### src/rtl/full_logic_param.sv
// full_logic_param: parametrised transmit-layer logic block.
//   Words written into a main FIFO are routed by their top DEST_WIDTH bits
//   into NUM_CH channel FIFOs, each with its own pop port. The almost-full
//   thresholds are captured while in INIT and throttle the main->channel
//   transfer. A control FSM reports init/idle/active/error status.
//
// Ports:
//   clk, reset          rising-edge clock, async active-high reset
//   init                request threshold programming
//   umbral_main/_ch     main / per-channel almost-full thresholds (CW bits)
//   wr_enable, data_in  main FIFO write port
//   pop                 per-channel pop request (NUM_CH bits)
//   data_out, valid_out per-channel registered output word and strobe
//   empty_ch            per-channel empty flag
//   almost_full_main    main count >= effective main threshold
//   error_ch            sticky pop-while-empty flag per channel
//   error_out, active_out, idle_out, init_out   one-hot FSM status
//
// Build option: define FULL_LOGIC_ERROR_RECOVER_EN to let init=1 in ERROR
// flush all FIFOs and return to INIT; otherwise ERROR is left only by reset.

module full_logic_param #(
    parameter int DATA_WIDTH = 6,
    parameter int DEST_WIDTH = 1,
    parameter int FIFO_DEPTH = 8,
    localparam int CW        = $clog2(FIFO_DEPTH) + 1,
    localparam int NUM_CH    = 2 ** DEST_WIDTH
) (
    input  logic                         clk,
    input  logic                         reset,
    input  logic                         init,
    input  logic [CW-1:0]                umbral_main,
    input  logic [CW-1:0]                umbral_ch,
    input  logic                         wr_enable,
    input  logic [DATA_WIDTH-1:0]        data_in,
    input  logic [NUM_CH-1:0]            pop,
    output logic [NUM_CH*DATA_WIDTH-1:0] data_out,
    output logic [NUM_CH-1:0]            valid_out,
    output logic [NUM_CH-1:0]            empty_ch,
    output logic                         almost_full_main,
    output logic [NUM_CH-1:0]            error_ch,
    output logic                         error_out,
    output logic                         active_out,
    output logic                         idle_out,
    output logic                         init_out
);

    localparam int AW = $clog2(FIFO_DEPTH);

    typedef enum logic [2:0] {
        ST_RESET,
        ST_INIT,
        ST_IDLE,
        ST_ACTIVE,
        ST_ERROR
    } state_t;

    state_t state, state_nxt;

    logic [DATA_WIDTH-1:0] main_mem [FIFO_DEPTH];
    logic [AW-1:0]         main_rd, main_wr;
    logic [CW-1:0]         main_cnt;
    logic [CW-1:0]         ch_cnt [NUM_CH];

    logic [CW-1:0]         thr_main, thr_ch, eff_main, eff_ch;
    logic [DATA_WIDTH-1:0] head;
    logic [DEST_WIDTH-1:0] head_dest;
    logic                  xfer, wr_allowed, main_push, wr_overflow;
    logic                  err_ev, flush, any_nonempty;
    logic [NUM_CH-1:0]     ch_push, ch_pop, pop_err, ch_nonempty;

    // A zero or out-of-range threshold means "no early backpressure".
    assign eff_main = (thr_main == '0 || thr_main > CW'(FIFO_DEPTH)) ? CW'(FIFO_DEPTH) : thr_main;
    assign eff_ch   = (thr_ch   == '0 || thr_ch   > CW'(FIFO_DEPTH)) ? CW'(FIFO_DEPTH) : thr_ch;

    assign head      = main_mem[main_rd];
    assign head_dest = head[DATA_WIDTH-1 -: DEST_WIDTH];

    // Head-of-line: only the head word may move; a blocked head stalls all.
    assign xfer        = (main_cnt != '0) && (ch_cnt[head_dest] < eff_ch);
    assign wr_allowed  = (state == ST_IDLE) || (state == ST_ACTIVE);
    // Full is judged after the same-cycle transfer frees a slot.
    assign wr_overflow = wr_allowed && wr_enable && (main_cnt == CW'(FIFO_DEPTH)) && !xfer;
    assign main_push   = wr_allowed && wr_enable && !wr_overflow;

    assign err_ev       = wr_overflow || (|pop_err);
    assign any_nonempty = (main_cnt != '0) || (|ch_nonempty);

`ifdef FULL_LOGIC_ERROR_RECOVER_EN
    assign flush = (state == ST_ERROR) && init;
`else
    assign flush = 1'b0;
`endif

    assign almost_full_main = (main_cnt >= eff_main);

    assign init_out   = (state == ST_INIT);
    assign idle_out   = (state == ST_IDLE);
    assign active_out = (state == ST_ACTIVE);
    assign error_out  = (state == ST_ERROR);

    always_comb begin
        state_nxt = state;
        unique case (state)
            ST_RESET:  state_nxt = ST_INIT;
            ST_INIT:   if (!init) state_nxt = ST_IDLE;
            ST_IDLE:   if (init) state_nxt = ST_INIT;
                       else if (any_nonempty) state_nxt = ST_ACTIVE;
            ST_ACTIVE: if (init) state_nxt = ST_INIT;
                       else if (!any_nonempty) state_nxt = ST_IDLE;
            ST_ERROR:  if (flush) state_nxt = ST_INIT;
            default:   state_nxt = ST_RESET;
        endcase
        if (err_ev && (state != ST_RESET) && !flush)
            state_nxt = ST_ERROR;
    end

    always_ff @(posedge clk or posedge reset) begin
        if (reset) begin
            state    <= ST_RESET;
            thr_main <= CW'(FIFO_DEPTH);
            thr_ch   <= CW'(FIFO_DEPTH);
            main_rd  <= '0;
            main_wr  <= '0;
            main_cnt <= '0;
        end else begin
            state <= state_nxt;
            if (state == ST_INIT) begin
                thr_main <= umbral_main;
                thr_ch   <= umbral_ch;
            end
            if (flush) begin
                main_rd  <= '0;
                main_wr  <= '0;
                main_cnt <= '0;
            end else begin
                if (xfer)      main_rd <= main_rd + AW'(1);
                if (main_push) main_wr <= main_wr + AW'(1);
                unique case ({main_push, xfer})
                    2'b10:   main_cnt <= main_cnt + CW'(1);
                    2'b01:   main_cnt <= main_cnt - CW'(1);
                    default: main_cnt <= main_cnt;
                endcase
            end
        end
    end

    always_ff @(posedge clk) begin
        if (main_push) main_mem[main_wr] <= data_in;
    end

    for (genvar g = 0; g < NUM_CH; g++) begin : g_ch
        logic [DATA_WIDTH-1:0] mem [FIFO_DEPTH];
        logic [AW-1:0]         rd, wr;
        logic [CW-1:0]         cnt;

        assign ch_cnt[g]      = cnt;
        assign ch_nonempty[g] = (cnt != '0);
        assign empty_ch[g]    = (cnt == '0);
        assign ch_push[g]     = xfer && (head_dest == DEST_WIDTH'(g));
        assign ch_pop[g]      = pop[g] && (cnt != '0) && (state != ST_RESET);
        assign pop_err[g]     = pop[g] && (cnt == '0) && (state != ST_RESET);

        always_ff @(posedge clk) begin
            if (ch_push[g]) mem[wr] <= head;
        end

        always_ff @(posedge clk or posedge reset) begin
            if (reset) begin
                rd                                 <= '0;
                wr                                 <= '0;
                cnt                                <= '0;
                data_out[g*DATA_WIDTH +: DATA_WIDTH] <= '0;
                valid_out[g]                       <= 1'b0;
                error_ch[g]                        <= 1'b0;
            end else begin
                valid_out[g] <= ch_pop[g];
                if (ch_pop[g]) data_out[g*DATA_WIDTH +: DATA_WIDTH] <= mem[rd];
                if (flush) begin
                    rd          <= '0;
                    wr          <= '0;
                    cnt         <= '0;
                    error_ch[g] <= 1'b0;
                end else begin
                    if (pop_err[g]) error_ch[g] <= 1'b1;
                    if (ch_pop[g])  rd <= rd + AW'(1);
                    if (ch_push[g]) wr <= wr + AW'(1);
                    unique case ({ch_push[g], ch_pop[g]})
                        2'b10:   cnt <= cnt + CW'(1);
                        2'b01:   cnt <= cnt - CW'(1);
                        default: cnt <= cnt;
                    endcase
                end
            end
        end
    end

endmodule

### config.mk
export PLATFORM = asap7
export DESIGN_NAME = full_logic_param
export DESIGN_NICKNAME = d
export VERILOG_FILES = /design/src/rtl/full_logic_param.sv
export SDC_FILE = /design/constraint.sdc
export NUM_CORES = 1
export LEC_CHECK = 0
export BUFFER_PORTS_ARGS = -buffer_cell BUFx2_ASAP7_75t_R
export CAP_MARGIN = 10
export CORE_ASPECT_RATIO = 0.6
export CORE_MARGIN = 1
export CORE_UTILIZATION = 30
export CORNER = TC
export CTS_CLUSTER_DIAMETER = 50
export CTS_CLUSTER_SIZE = 16
export DETAILED_ROUTE_END_ITERATION = 12
export GPL_ROUTABILITY_DRIVEN = 0
export SLEW_MARGIN = 15
export SYNTH_ARGS = -nofsm -noshare
export SYNTH_HDL_FRONTEND = slang
export SYNTH_SLANG_ARGS = --single-unit
### constraint.sdc
# times in ps, capacitances in fF
create_clock -name clk -period 1520 [get_ports clk]
set_input_delay 152 -clock clk [delete_from_list [all_inputs] [get_ports clk]]
set_output_delay 152 -clock clk [all_outputs]
set_load 0.5 [all_outputs]
==> results of run 1 <==
area by class of cell:
cell class,instances,area (sq um)
fill,2107,309
multi-input combinational,678,66.3
sequential,201,63.6
inverter,137,6.01
clock buffer,27,5.74
tap,153,4.46
timing repair buffer,46,3.41
tie,57,2.49
clock inverter,1,0.117
path summary, 6_finish.rpt:
| path | start | end | cells past startpoint |
|---|---|---|---|
| max | main_rd[1]$_DFFE_PP0P_ | main_cnt[3]$_DFFE_PP0P_ | 14 |
| min | g_ch[1].mem[6][5]$_DFFE_PP_ | g_ch[1].mem[6][5]$_DFFE_PP_ | 1 |
| max reg2reg | main_rd[1]$_DFFE_PP0P_ | main_cnt[3]$_DFFE_PP0P_ | 14 |
| min reg2reg | g_ch[1].mem[6][5]$_DFFE_PP_ | g_ch[1].mem[6][5]$_DFFE_PP_ | 1 |
| max in group asynchronous | reset | thr_ch[3]$_DFFE_PP1P_ | 3 |
| min in group asynchronous | reset | valid_out[1]$_DFF_PP0_ | 3 |
logic make-up after synthesis:
kind of cell / synth area share
AO/OA/AOI/OAI: 0.202
XOR/XNOR: 0.0227
adder cells (fa/ha/maj): 0.00671
buffers and inverters: 0.0807
flip-flops: 0.450
other: 0.000310
AND/OR/NAND/NOR: 0.238
metrics by stage:
step	worst slack, ps	hold slack (ps)	util
2_1_floorplan	990	50.2	-
3_3_place_gp	921	52.3	0.317
3_5_place_dp	909	52.6	0.317
4_1_cts	903	52.9	0.330
5_1_grt	875	55.4	0.330
6_report	898	53.4	0.330
cell usage after synthesis, types with 10 or more instances:
master and n:
NAND2x1 137, OA21x2 70, OA211x2 73, OR2x2 17, NOR2x1 85, AO21x2 13, DFFHQNx1 144, AND4x1 10
AO21x1 105, OR3x1 46, BUFx2 47, XNOR2x2 18, INVx1 137, AND3x1 41, AND2x2 16, DFFASRHQNx1 57
per-layer routing:
metal | wire, um | global-route usage
M7 | 0 | 0
M6 | 0 | 0
M5 | 93 | 0.0146
M4 | 187 | 0.0146
M3 | 1090 | 0.0928
M2 | 1390 | 0.167
sequential cells by signal, indices dropped and copies added (netlist names):
name / cells
main_wr: 3
main_rd: 3
g_ch.mem: 96
error_ch: 2
state: 3
g_ch.rd: 6
thr_ch: 4
data_out: 12
main_cnt: 4
main_mem: 48
valid_out: 2
thr_main: 4
g_ch.wr: 6
g_ch.cnt: 8
worst max-delay path: stages (launching register included):
cell and delay (ps):
DFFASRHQNx1 104, INVx1 55, AND2x2 40, AOI21x1 22, AND3x1 41, OA21x2 30
OAI21x1 14, OAI21x1 69, OR2x2 58, INVx1 16, FAx1 30, FAx1 32
OR3x1 34, OA21x2 19, XNOR2x2 28
power by group:
part | internal (mW) | switching (mW)
logic | 0.194 | 0.196
registers | 0.255 | 0.0484
clock network | 0.0765 | 0.0589
==> flow_metrics.tcl, run 1 <==
set metrics [dict create \
    vias 9302 \
    drcViolationCount 0 \
    yosysWarningCount 1 \
    ios 43 \
    drive_above_1_share 0.257 \
    async_flop_share 0.284 \
    diodes 0 \
    cts_max_level 1 \
    cts_setup_buffers 0 \
    dieArea_sq_um 565 \
    cts_tree "done" \
    path_class "register to register" \
    grt_max_degree 58 \
    ys.flop_type "DFFHQNx1" \
    clkSlewWorstSetupHoldPaths_ps 14 \
    p_leak_nw 115 \
    row_count 61 \
    avgViaCountPerCell 7.16 \
    grt_pass1_vias 8144 \
    grt_pass1_wl_mm 4.30 \
    final_common_cell "DFFHQNx1" \
    synth_seq_area_share 0.450 \
    min_period_over_period 0.409 \
    fin_skew_ps 7.58 \
    setup_viol 0 \
    cts_buffers 16 \
    cts_resized 0 \
    start_util 0.307 \
    hpwl_mm 1.92 \
    clock_path_buffers 3 \
    final_antenna_net_count 0 \
    path_max_fanout 19 \
    clk-insertion-delay-late_ps 84 \
    total_power_uw 829 \
    grt-ovfl-total 0 \
    status "finished clean" \
    rsz0062_at_grt "no" \
    hold_viol 0 \
    synth.top_cell.area_share 0.297 \
    port-buffer-count 42 \
    worstPathArrival_ps 684 \
    cts_root_buf "BUFx8" \
    hp-class "register to register" \
    max_freq_mhz 1610 \
    syn_area_sq_um 141 \
    clock_sinks 201 \
    cp.required_ps 1582 \
    chipHeight_um 18.8 \
    grt_util_all_layers 0.0582 \
    slew_violations 0 \
    period_minus_slack_ps 622 \
    drt_first_pass_iters 4 \
    finalNonFillerCells 1300 \
    worstSetupStartpointType "register" \
    synth.largest_area_cell "DFFHQNx1" \
    layout.nets 1161 \
    routedWlPerCell_um 2.12 \
    areaGrowthSynthToFinish_pct 7.63 \
    die_w_um 30.0 \
    avgSynthCellArea_sq_um 0.131 \
    placed_cell_area_sq_um 146 \
    syn_inst 1081 \
    slew_headroom 0.316 \
    synthTopCellsByArea "DFFHQNx1, DFFASRHQNx1, NAND2x1, AO21x1, OA211x2" \
    tns_ps 0 \
    cap_violations 0 \
    end_kind "register" \
    core_area_sq_um 461 \
    dp_cells 1272 \
    dr.first_iter.drc_count 199 \
    final_area_sq_um 152 \
    p_per_area_nw_per_um2 5450 \
    ys_types 36 \
    synth_seq_cells 201 \
    worstMarginPinSlew_ps 219 \
    holdBufCountCts 0 \
    mostFrequentLayoutCells "DFFHQNx1, NAND2x1, INVx1, AO21x1, NOR2x1" \
    ir_worst_vdd_mv 1.36 \
    rrSetupSlack_ps 898 \
    wl_mm 2.76 \
]
Note: power is estimated with default switching activity, not from simulation.
==> run 2, diff against run 1 <==
==> constraint.sdc (replaced) <==
# times in ps, capacitances in fF
create_clock -name clk -period 630 [get_ports clk]
set_input_delay 63 -clock clk [delete_from_list [all_inputs] [get_ports clk]]
set_output_delay 63 -clock clk [all_outputs]
set_load 0.5 [all_outputs]
==> flow_metrics.tcl, run 2 (same netlist as run 1, synthesis figures left out) <==
set metrics [dict create \
    dieArea_sq_um 565 \
    hpwl_mm 1.90 \
    fin_skew_ps 9.66 \
    slew_violations 0 \
    finalNonFillerCells 1310 \
    max_freq_mhz 1840 \
    port-buffer-count 42 \
    core_area_sq_um 461 \
    chipHeight_um 18.8 \
    grt-ovfl-total 0 \
    fillers 2101 \
    ir_worst_vdd_mv 3.22 \
    layout.nets 1171 \
    mostFrequentLayoutCells "DFFHQNx1, NAND2x1, INVx1, AO21x1, NOR2x1" \
    cap_violations 0 \
    path_max_fanout 16 \
    cts_resized 0 \
    grt_pass1_vias 8186 \
    grt_pass1_wl_mm 4.28 \
    path_class "register to register" \
    min_period_over_period 0.861 \
    clock_sinks 201 \
    critPathBufInv 2 \
    clk-insertion-delay-late_ps 87 \
    drcViolationCount 0 \
    p_leak_nw 115 \
    rsz0062_at_grt "no" \
    top_regs "g_ch.mem: 96 flops, main_mem: 48 flops, data_out: 12 flops" \
    setup_viol 0 \
    cp.required_ps 694 \
    placed_cell_area_sq_um 147 \
    drive_above_1_share 0.264 \
    dp_cells 1276 \
    final_common_cell "DFFHQNx1" \
    avgViaCountPerCell 7.08 \
    row_count 61 \
    period_minus_slack_ps 542 \
    hp-class "input port to register" \
    status "finished clean" \
    grt_max_degree 51 \
    clkSlewWorstSetupHoldPaths_ps 15 \
    wl_mm 2.73 \
    vias 9269 \
    grt_util_all_layers 0.0577 \
    clock_path_buffers 3 \
    end_kind "register" \
    cp_slowest_cell "DFFASRHQNx1" \
    path_cells "AND2x4 > OA211x2 > AO21x2 > OR5x1 > AO32x1 > NAND3x1 > OAI21x1 > OR2x2 > INVx1 > FAx1 > FAx1 > INVx1 > OA21x2 > XNOR2x2" \
    worstPathArrival_ps 606 \
    cts_setup_buffers 0 \
    diodes 0 \
    cpLargestDelayFamily "simple AND/OR/NAND/NOR gates" \
    ios 43 \
    worstMarginPinSlew_ps 182 \
    wl_m3_mm 1.09 \
    hold_viol 0 \
    p_per_area_nw_per_um2 13100 \
    final_area_sq_um 153 \
    cts_root_buf "BUFx8" \
    reg2reg_from "main_rd[1]$_DFFE_PP0P_" \
    cts_tree "done" \
    drt_first_pass_iters 3 \
    worstSetupStartpointType "register" \
    largest_reg_flops 96 \
    final_antenna_net_count 0 \
    cp_slowest_stage_delay_ps 103 \
    wl_m4_um 184 \
    min-delay-start "data_in[0]" \
    areaGrowthSynthToFinish_pct 8.23 \
    cts_max_level 1 \
    drt-m2-wl_mm 1.39 \
    top_register "g_ch.mem" \
    dr.first_iter.drc_count 220 \
    slew_headroom 0.432 \
    start_util 0.307 \
    routedWlPerCell_um 2.08 \
    tns_ps 0 \
    startpoint "main_rd[1]$_DFFE_PP0P_" \
    cts_buffers 16 \
    die_w_um 30.0 \
]
run 2: path summary, 6_finish.rpt:
path | slack (ps) | to | cells after the start
max | 88 | main_cnt[3]$_DFFE_PP0P_ | 14
min | 13 | main_mem[4][0]$_DFFE_PP_ | 2
max reg2reg | 88 | main_cnt[3]$_DFFE_PP0P_ | 14
min reg2reg | 53 | g_ch[1].mem[6][5]$_DFFE_PP_ | 1
max in group asynchronous | 475 | thr_main[3]$_DFFE_PP1P_ | 3
min in group asynchronous | 13 | g_ch[1].rd[0]$_DFFE_PP0P_ | 2
run 2: where the power goes:
| part | switching (mW) | internal (mW) |
|---|---|---|
| Clock | 0.144 | 0.176 |
| Combinational | 0.470 | 0.476 |
| Sequential | 0.119 | 0.615 |
run 2: worst register-to-register path, stage by stage, from the launching register on:
cell         delay (ps)
DFFASRHQNx1         103
AND2x4               41
OA211x2              40
AO21x2               31
OR5x1                52
AO32x1               34
NAND3x1              25
OAI21x1              16
OR2x2                35
INVx1                18
FAx1                 24
FAx1                 33
INVx1                14
OA21x2               25
XNOR2x2              28
run 2: area by class of cell:
type                       instances  area, sq um  share of cell area
sequential                       201         63.6               0.416
multi-input combinational        678         66.3               0.433
timing repair buffer              56         4.20              0.0275
clock buffer                      26         5.42              0.0355
inverter                         137         6.01              0.0393
tap                              153         4.46              0.0292
clock inverter                     2        0.496             0.00324
tie                               57         2.49              0.0163
run 2: metal layers:
layer / share of wire / track usage
M6: 0 / 0
M3: 0.40 / 0.0950
M7: 0 / 0
M2: 0.51 / 0.167
M4: 0.068 / 0.0130
M5: 0.022 / 0.00987
run 2: through the flow:
| step | worst slack [ps] | power (mW) | hold WS [ps] | utilization |
|---|---|---|---|---|
| 6_report | 87.7 | 2.00 | 12.9 | 0.332 |
| 5_1_grt | 70.1 | 2.08 | 9.97 | 0.332 |
| 4_1_cts | 89.3 | 2.01 | 9.98 | 0.332 |
| 3_3_place_gp | 102 | 1.68 | 53.8 | 0.318 |
| 3_5_place_dp | 97.0 | 1.69 | 52.3 | 0.318 |
| 2_1_floorplan | 99.5 | 1.61 | 50.2 | - |
run 2: what timing repair did:
action	4_1_cts	5_1_grt
endpoints found under the hold margin	6	0
hold buffers	6	0
endpoints found under the setup margin	0	0
==> run 3, diff against run 2 <==
--- a/config.mk
+++ b/config.mk
@@ -5,12 +5,14 @@
 export SDC_FILE = /design/constraint.sdc
 export NUM_CORES = 1
 export LEC_CHECK = 0
+export ABC_CLOCK_PERIOD_IN_PS = 630
 export BUFFER_PORTS_ARGS = -buffer_cell BUFx2_ASAP7_75t_R
 export CAP_MARGIN = 10
 export CORE_ASPECT_RATIO = 0.6
 export CORE_MARGIN = 1
 export CORE_UTILIZATION = 30
 export CORNER = TC
+export CTS_BUF_LIST = BUFx16f_ASAP7_75t_R
 export CTS_CLUSTER_DIAMETER = 50
 export CTS_CLUSTER_SIZE = 16
 export DETAILED_ROUTE_END_ITERATION = 12
==> flow_metrics.tcl, run 3 (same netlist as run 1, synthesis figures left out) <==
set metrics [dict create \
    multi_input_area_sq_um 66.3 \
    min_period_over_period 0.861 \
    setup_viol 0 \
    cp_slowest_stage_delay_ps 104 \
    final_common_cell "INVx1" \
    period_minus_slack_ps 542 \
    top_register "g_ch.mem" \
    end_kind "register" \
    cp_slowest_cell "DFFASRHQNx1" \
    path_class "register to register" \
    slew_headroom 0.433 \
    mostFrequentLayoutCells "INVx1, DFFHQNx1, NAND2x1, AO21x1, NOR2x1" \
    holdBufCountCts 0 \
    cts_buffers 16 \
    slew_violations 0 \
    cts_root_buf "BUFx16f" \
    dr.first_iter.drc_count 225 \
    start_util 0.307 \
    dieArea_sq_um 565 \
    clkSlewWorstSetupHoldPaths_ps 15 \
    cts_resized 0 \
    ios 43 \
    final_antenna_net_count 0 \
    drcViolationCount 0 \
    rsz0062_at_grt "no" \
    worstMarginPinSlew_ps 182 \
    status "finished clean" \
    drive_above_1_share 0.251 \
    avgViaCountPerCell 7.08 \
    grt_util_all_layers 0.0576 \
    cts_max_level 1 \
    cp.required_ps 679 \
    cap_violations 0 \
    core_area_sq_um 461 \
    ir_worst_vdd_mv 3.48 \
    tns_ps 0 \
    register_area_sq_um 63.6 \
    row_count 61 \
    p_leak_nw 115 \
    areaGrowthSynthToFinish_pct 8.03 \
    drt_first_pass_iters 3 \
    grt-ovfl-total 0 \
    worstPathArrival_ps 592 \
    grt_pass1_wl_mm 4.27 \
    fillers 2088 \
    routedWlPerCell_um 2.09 \
    hpwl_mm 1.90 \
    cts_tree "done" \
    fin_skew_ps 8.48 \
    largest_reg_flops 96 \
    clk-insertion-delay-late_ps 72 \
    clock_sinks 201 \
    vias 9228 \
    path_max_fanout 16 \
    hold_viol 0 \
    place_ws_ps 97.0 \
    wl_mm 2.72 \
    clock_path_buffers 3 \
    layout.nets 1165 \
    cts_setup_buffers 0 \
    top_regs "g_ch.mem: 96 flops, main_mem: 48 flops, data_out: 12 flops" \
    chipHeight_um 18.8 \
    max_freq_mhz 1840 \
    grt_pass1_vias 8175 \
    placed_cell_area_sq_um 147 \
    final_area_sq_um 153 \
    worstSetupStartpointType "register" \
    diodes 0 \
    path_cells "AND2x4 > OA211x2 > AO21x2 > OR5x1 > AO32x1 > NAND3x1 > OAI21x1 > OR2x2 > INVx1 > FAx1 > FAx1 > INVx1 > OA21x2 > XNOR2x2" \
    setup_ws_ps 87.7 \
    port-buffer-count 42 \
    p_per_area_nw_per_um2 13200 \
    hp-class "input port to register" \
    grt_max_degree 51 \
    die_w_um 30.0 \
]
==> run 3: cell types whose count changed in the layout (fill, tap and decap cells not counted) <==
cell,change
BUFx16f,+3
BUFx2,-16
BUFx8,-3
INVx1,+10
==> run 3: per-stage QoR <==
stage / power, mW / util / instances / hold WS, ps
6_report: 2.01 / 0.331 / 1304 / 16.0
5_1_grt: 2.09 / 0.331 / 1304 / 13.1
4_1_cts: 2.02 / 0.331 / 1304 / 12.5
3_5_place_dp: 1.69 / 0.318 / 1276 / 52.3
3_3_place_gp: 1.68 / 0.318 / 1276 / 53.8
2_1_floorplan: 1.61 / - / 1137 / 50.2
==> run 3: report_power, final <==
part           internal [mW]  switching, mW
Clock                  0.181          0.147
Combinational          0.475          0.470
Sequential             0.616          0.119
Total                   1.27          0.736
==> run 3: final cells by class <==
cell class / count / share of cell area
clock buffer: 16 / 0.0336
tap: 153 / 0.0292
clock inverter: 12 / 0.00611
multi-input combinational: 678 / 0.434
inverter: 137 / 0.0393
timing repair buffer: 50 / 0.0246
sequential: 201 / 0.417
tie: 57 / 0.0163
==> run 3: final timing paths <==
path / slack (ps) / cells past startpoint / from / end
setup / recovery: 88 / 14 / main_rd[1]$_DFFE_PP0P_ / main_cnt[3]$_DFFE_PP0P_
hold / removal: 16 / 3 / umbral_ch[0] / thr_ch[0]$_DFFE_PP0P_
setup reg to reg: 88 / 14 / main_rd[1]$_DFFE_PP0P_ / main_cnt[3]$_DFFE_PP0P_
hold reg to reg: 53 / 1 / g_ch[1].mem[6][5]$_DFFE_PP_ / g_ch[1].mem[6][5]$_DFFE_PP_
max in group asynchronous: 460 / 3 / reset / thr_main[3]$_DFFE_PP1P_
min in group asynchronous: 29 / 2 / reset / g_ch[1].rd[0]$_DFFE_PP0P_
==> run 3: worst max-delay path, delay by kind of cell (launching register included) <==
family                   cells  cell delay [ps]
AO/OA/AOI/OAI                5              145
flip-flops                   1              104
buffers and inverters        2               31
XOR/XNOR                     1               28
adder cells (fa/ha/maj)      2               57
AND/OR/NAND/NOR              4              152
==> run 3: metal layers <==
metal | vias to the layer above | track usage | wire length, um
M4 | 49 | 0.0128 | 176
M3 | 382 | 0.0947 | 1090
M1 | 3614 | - | -
M5 | 0 | 0.00980 | 60
M7 | - | 0 | 0
M2 | 5183 | 0.167 | 1400
M6 | 0 | 0 | 0
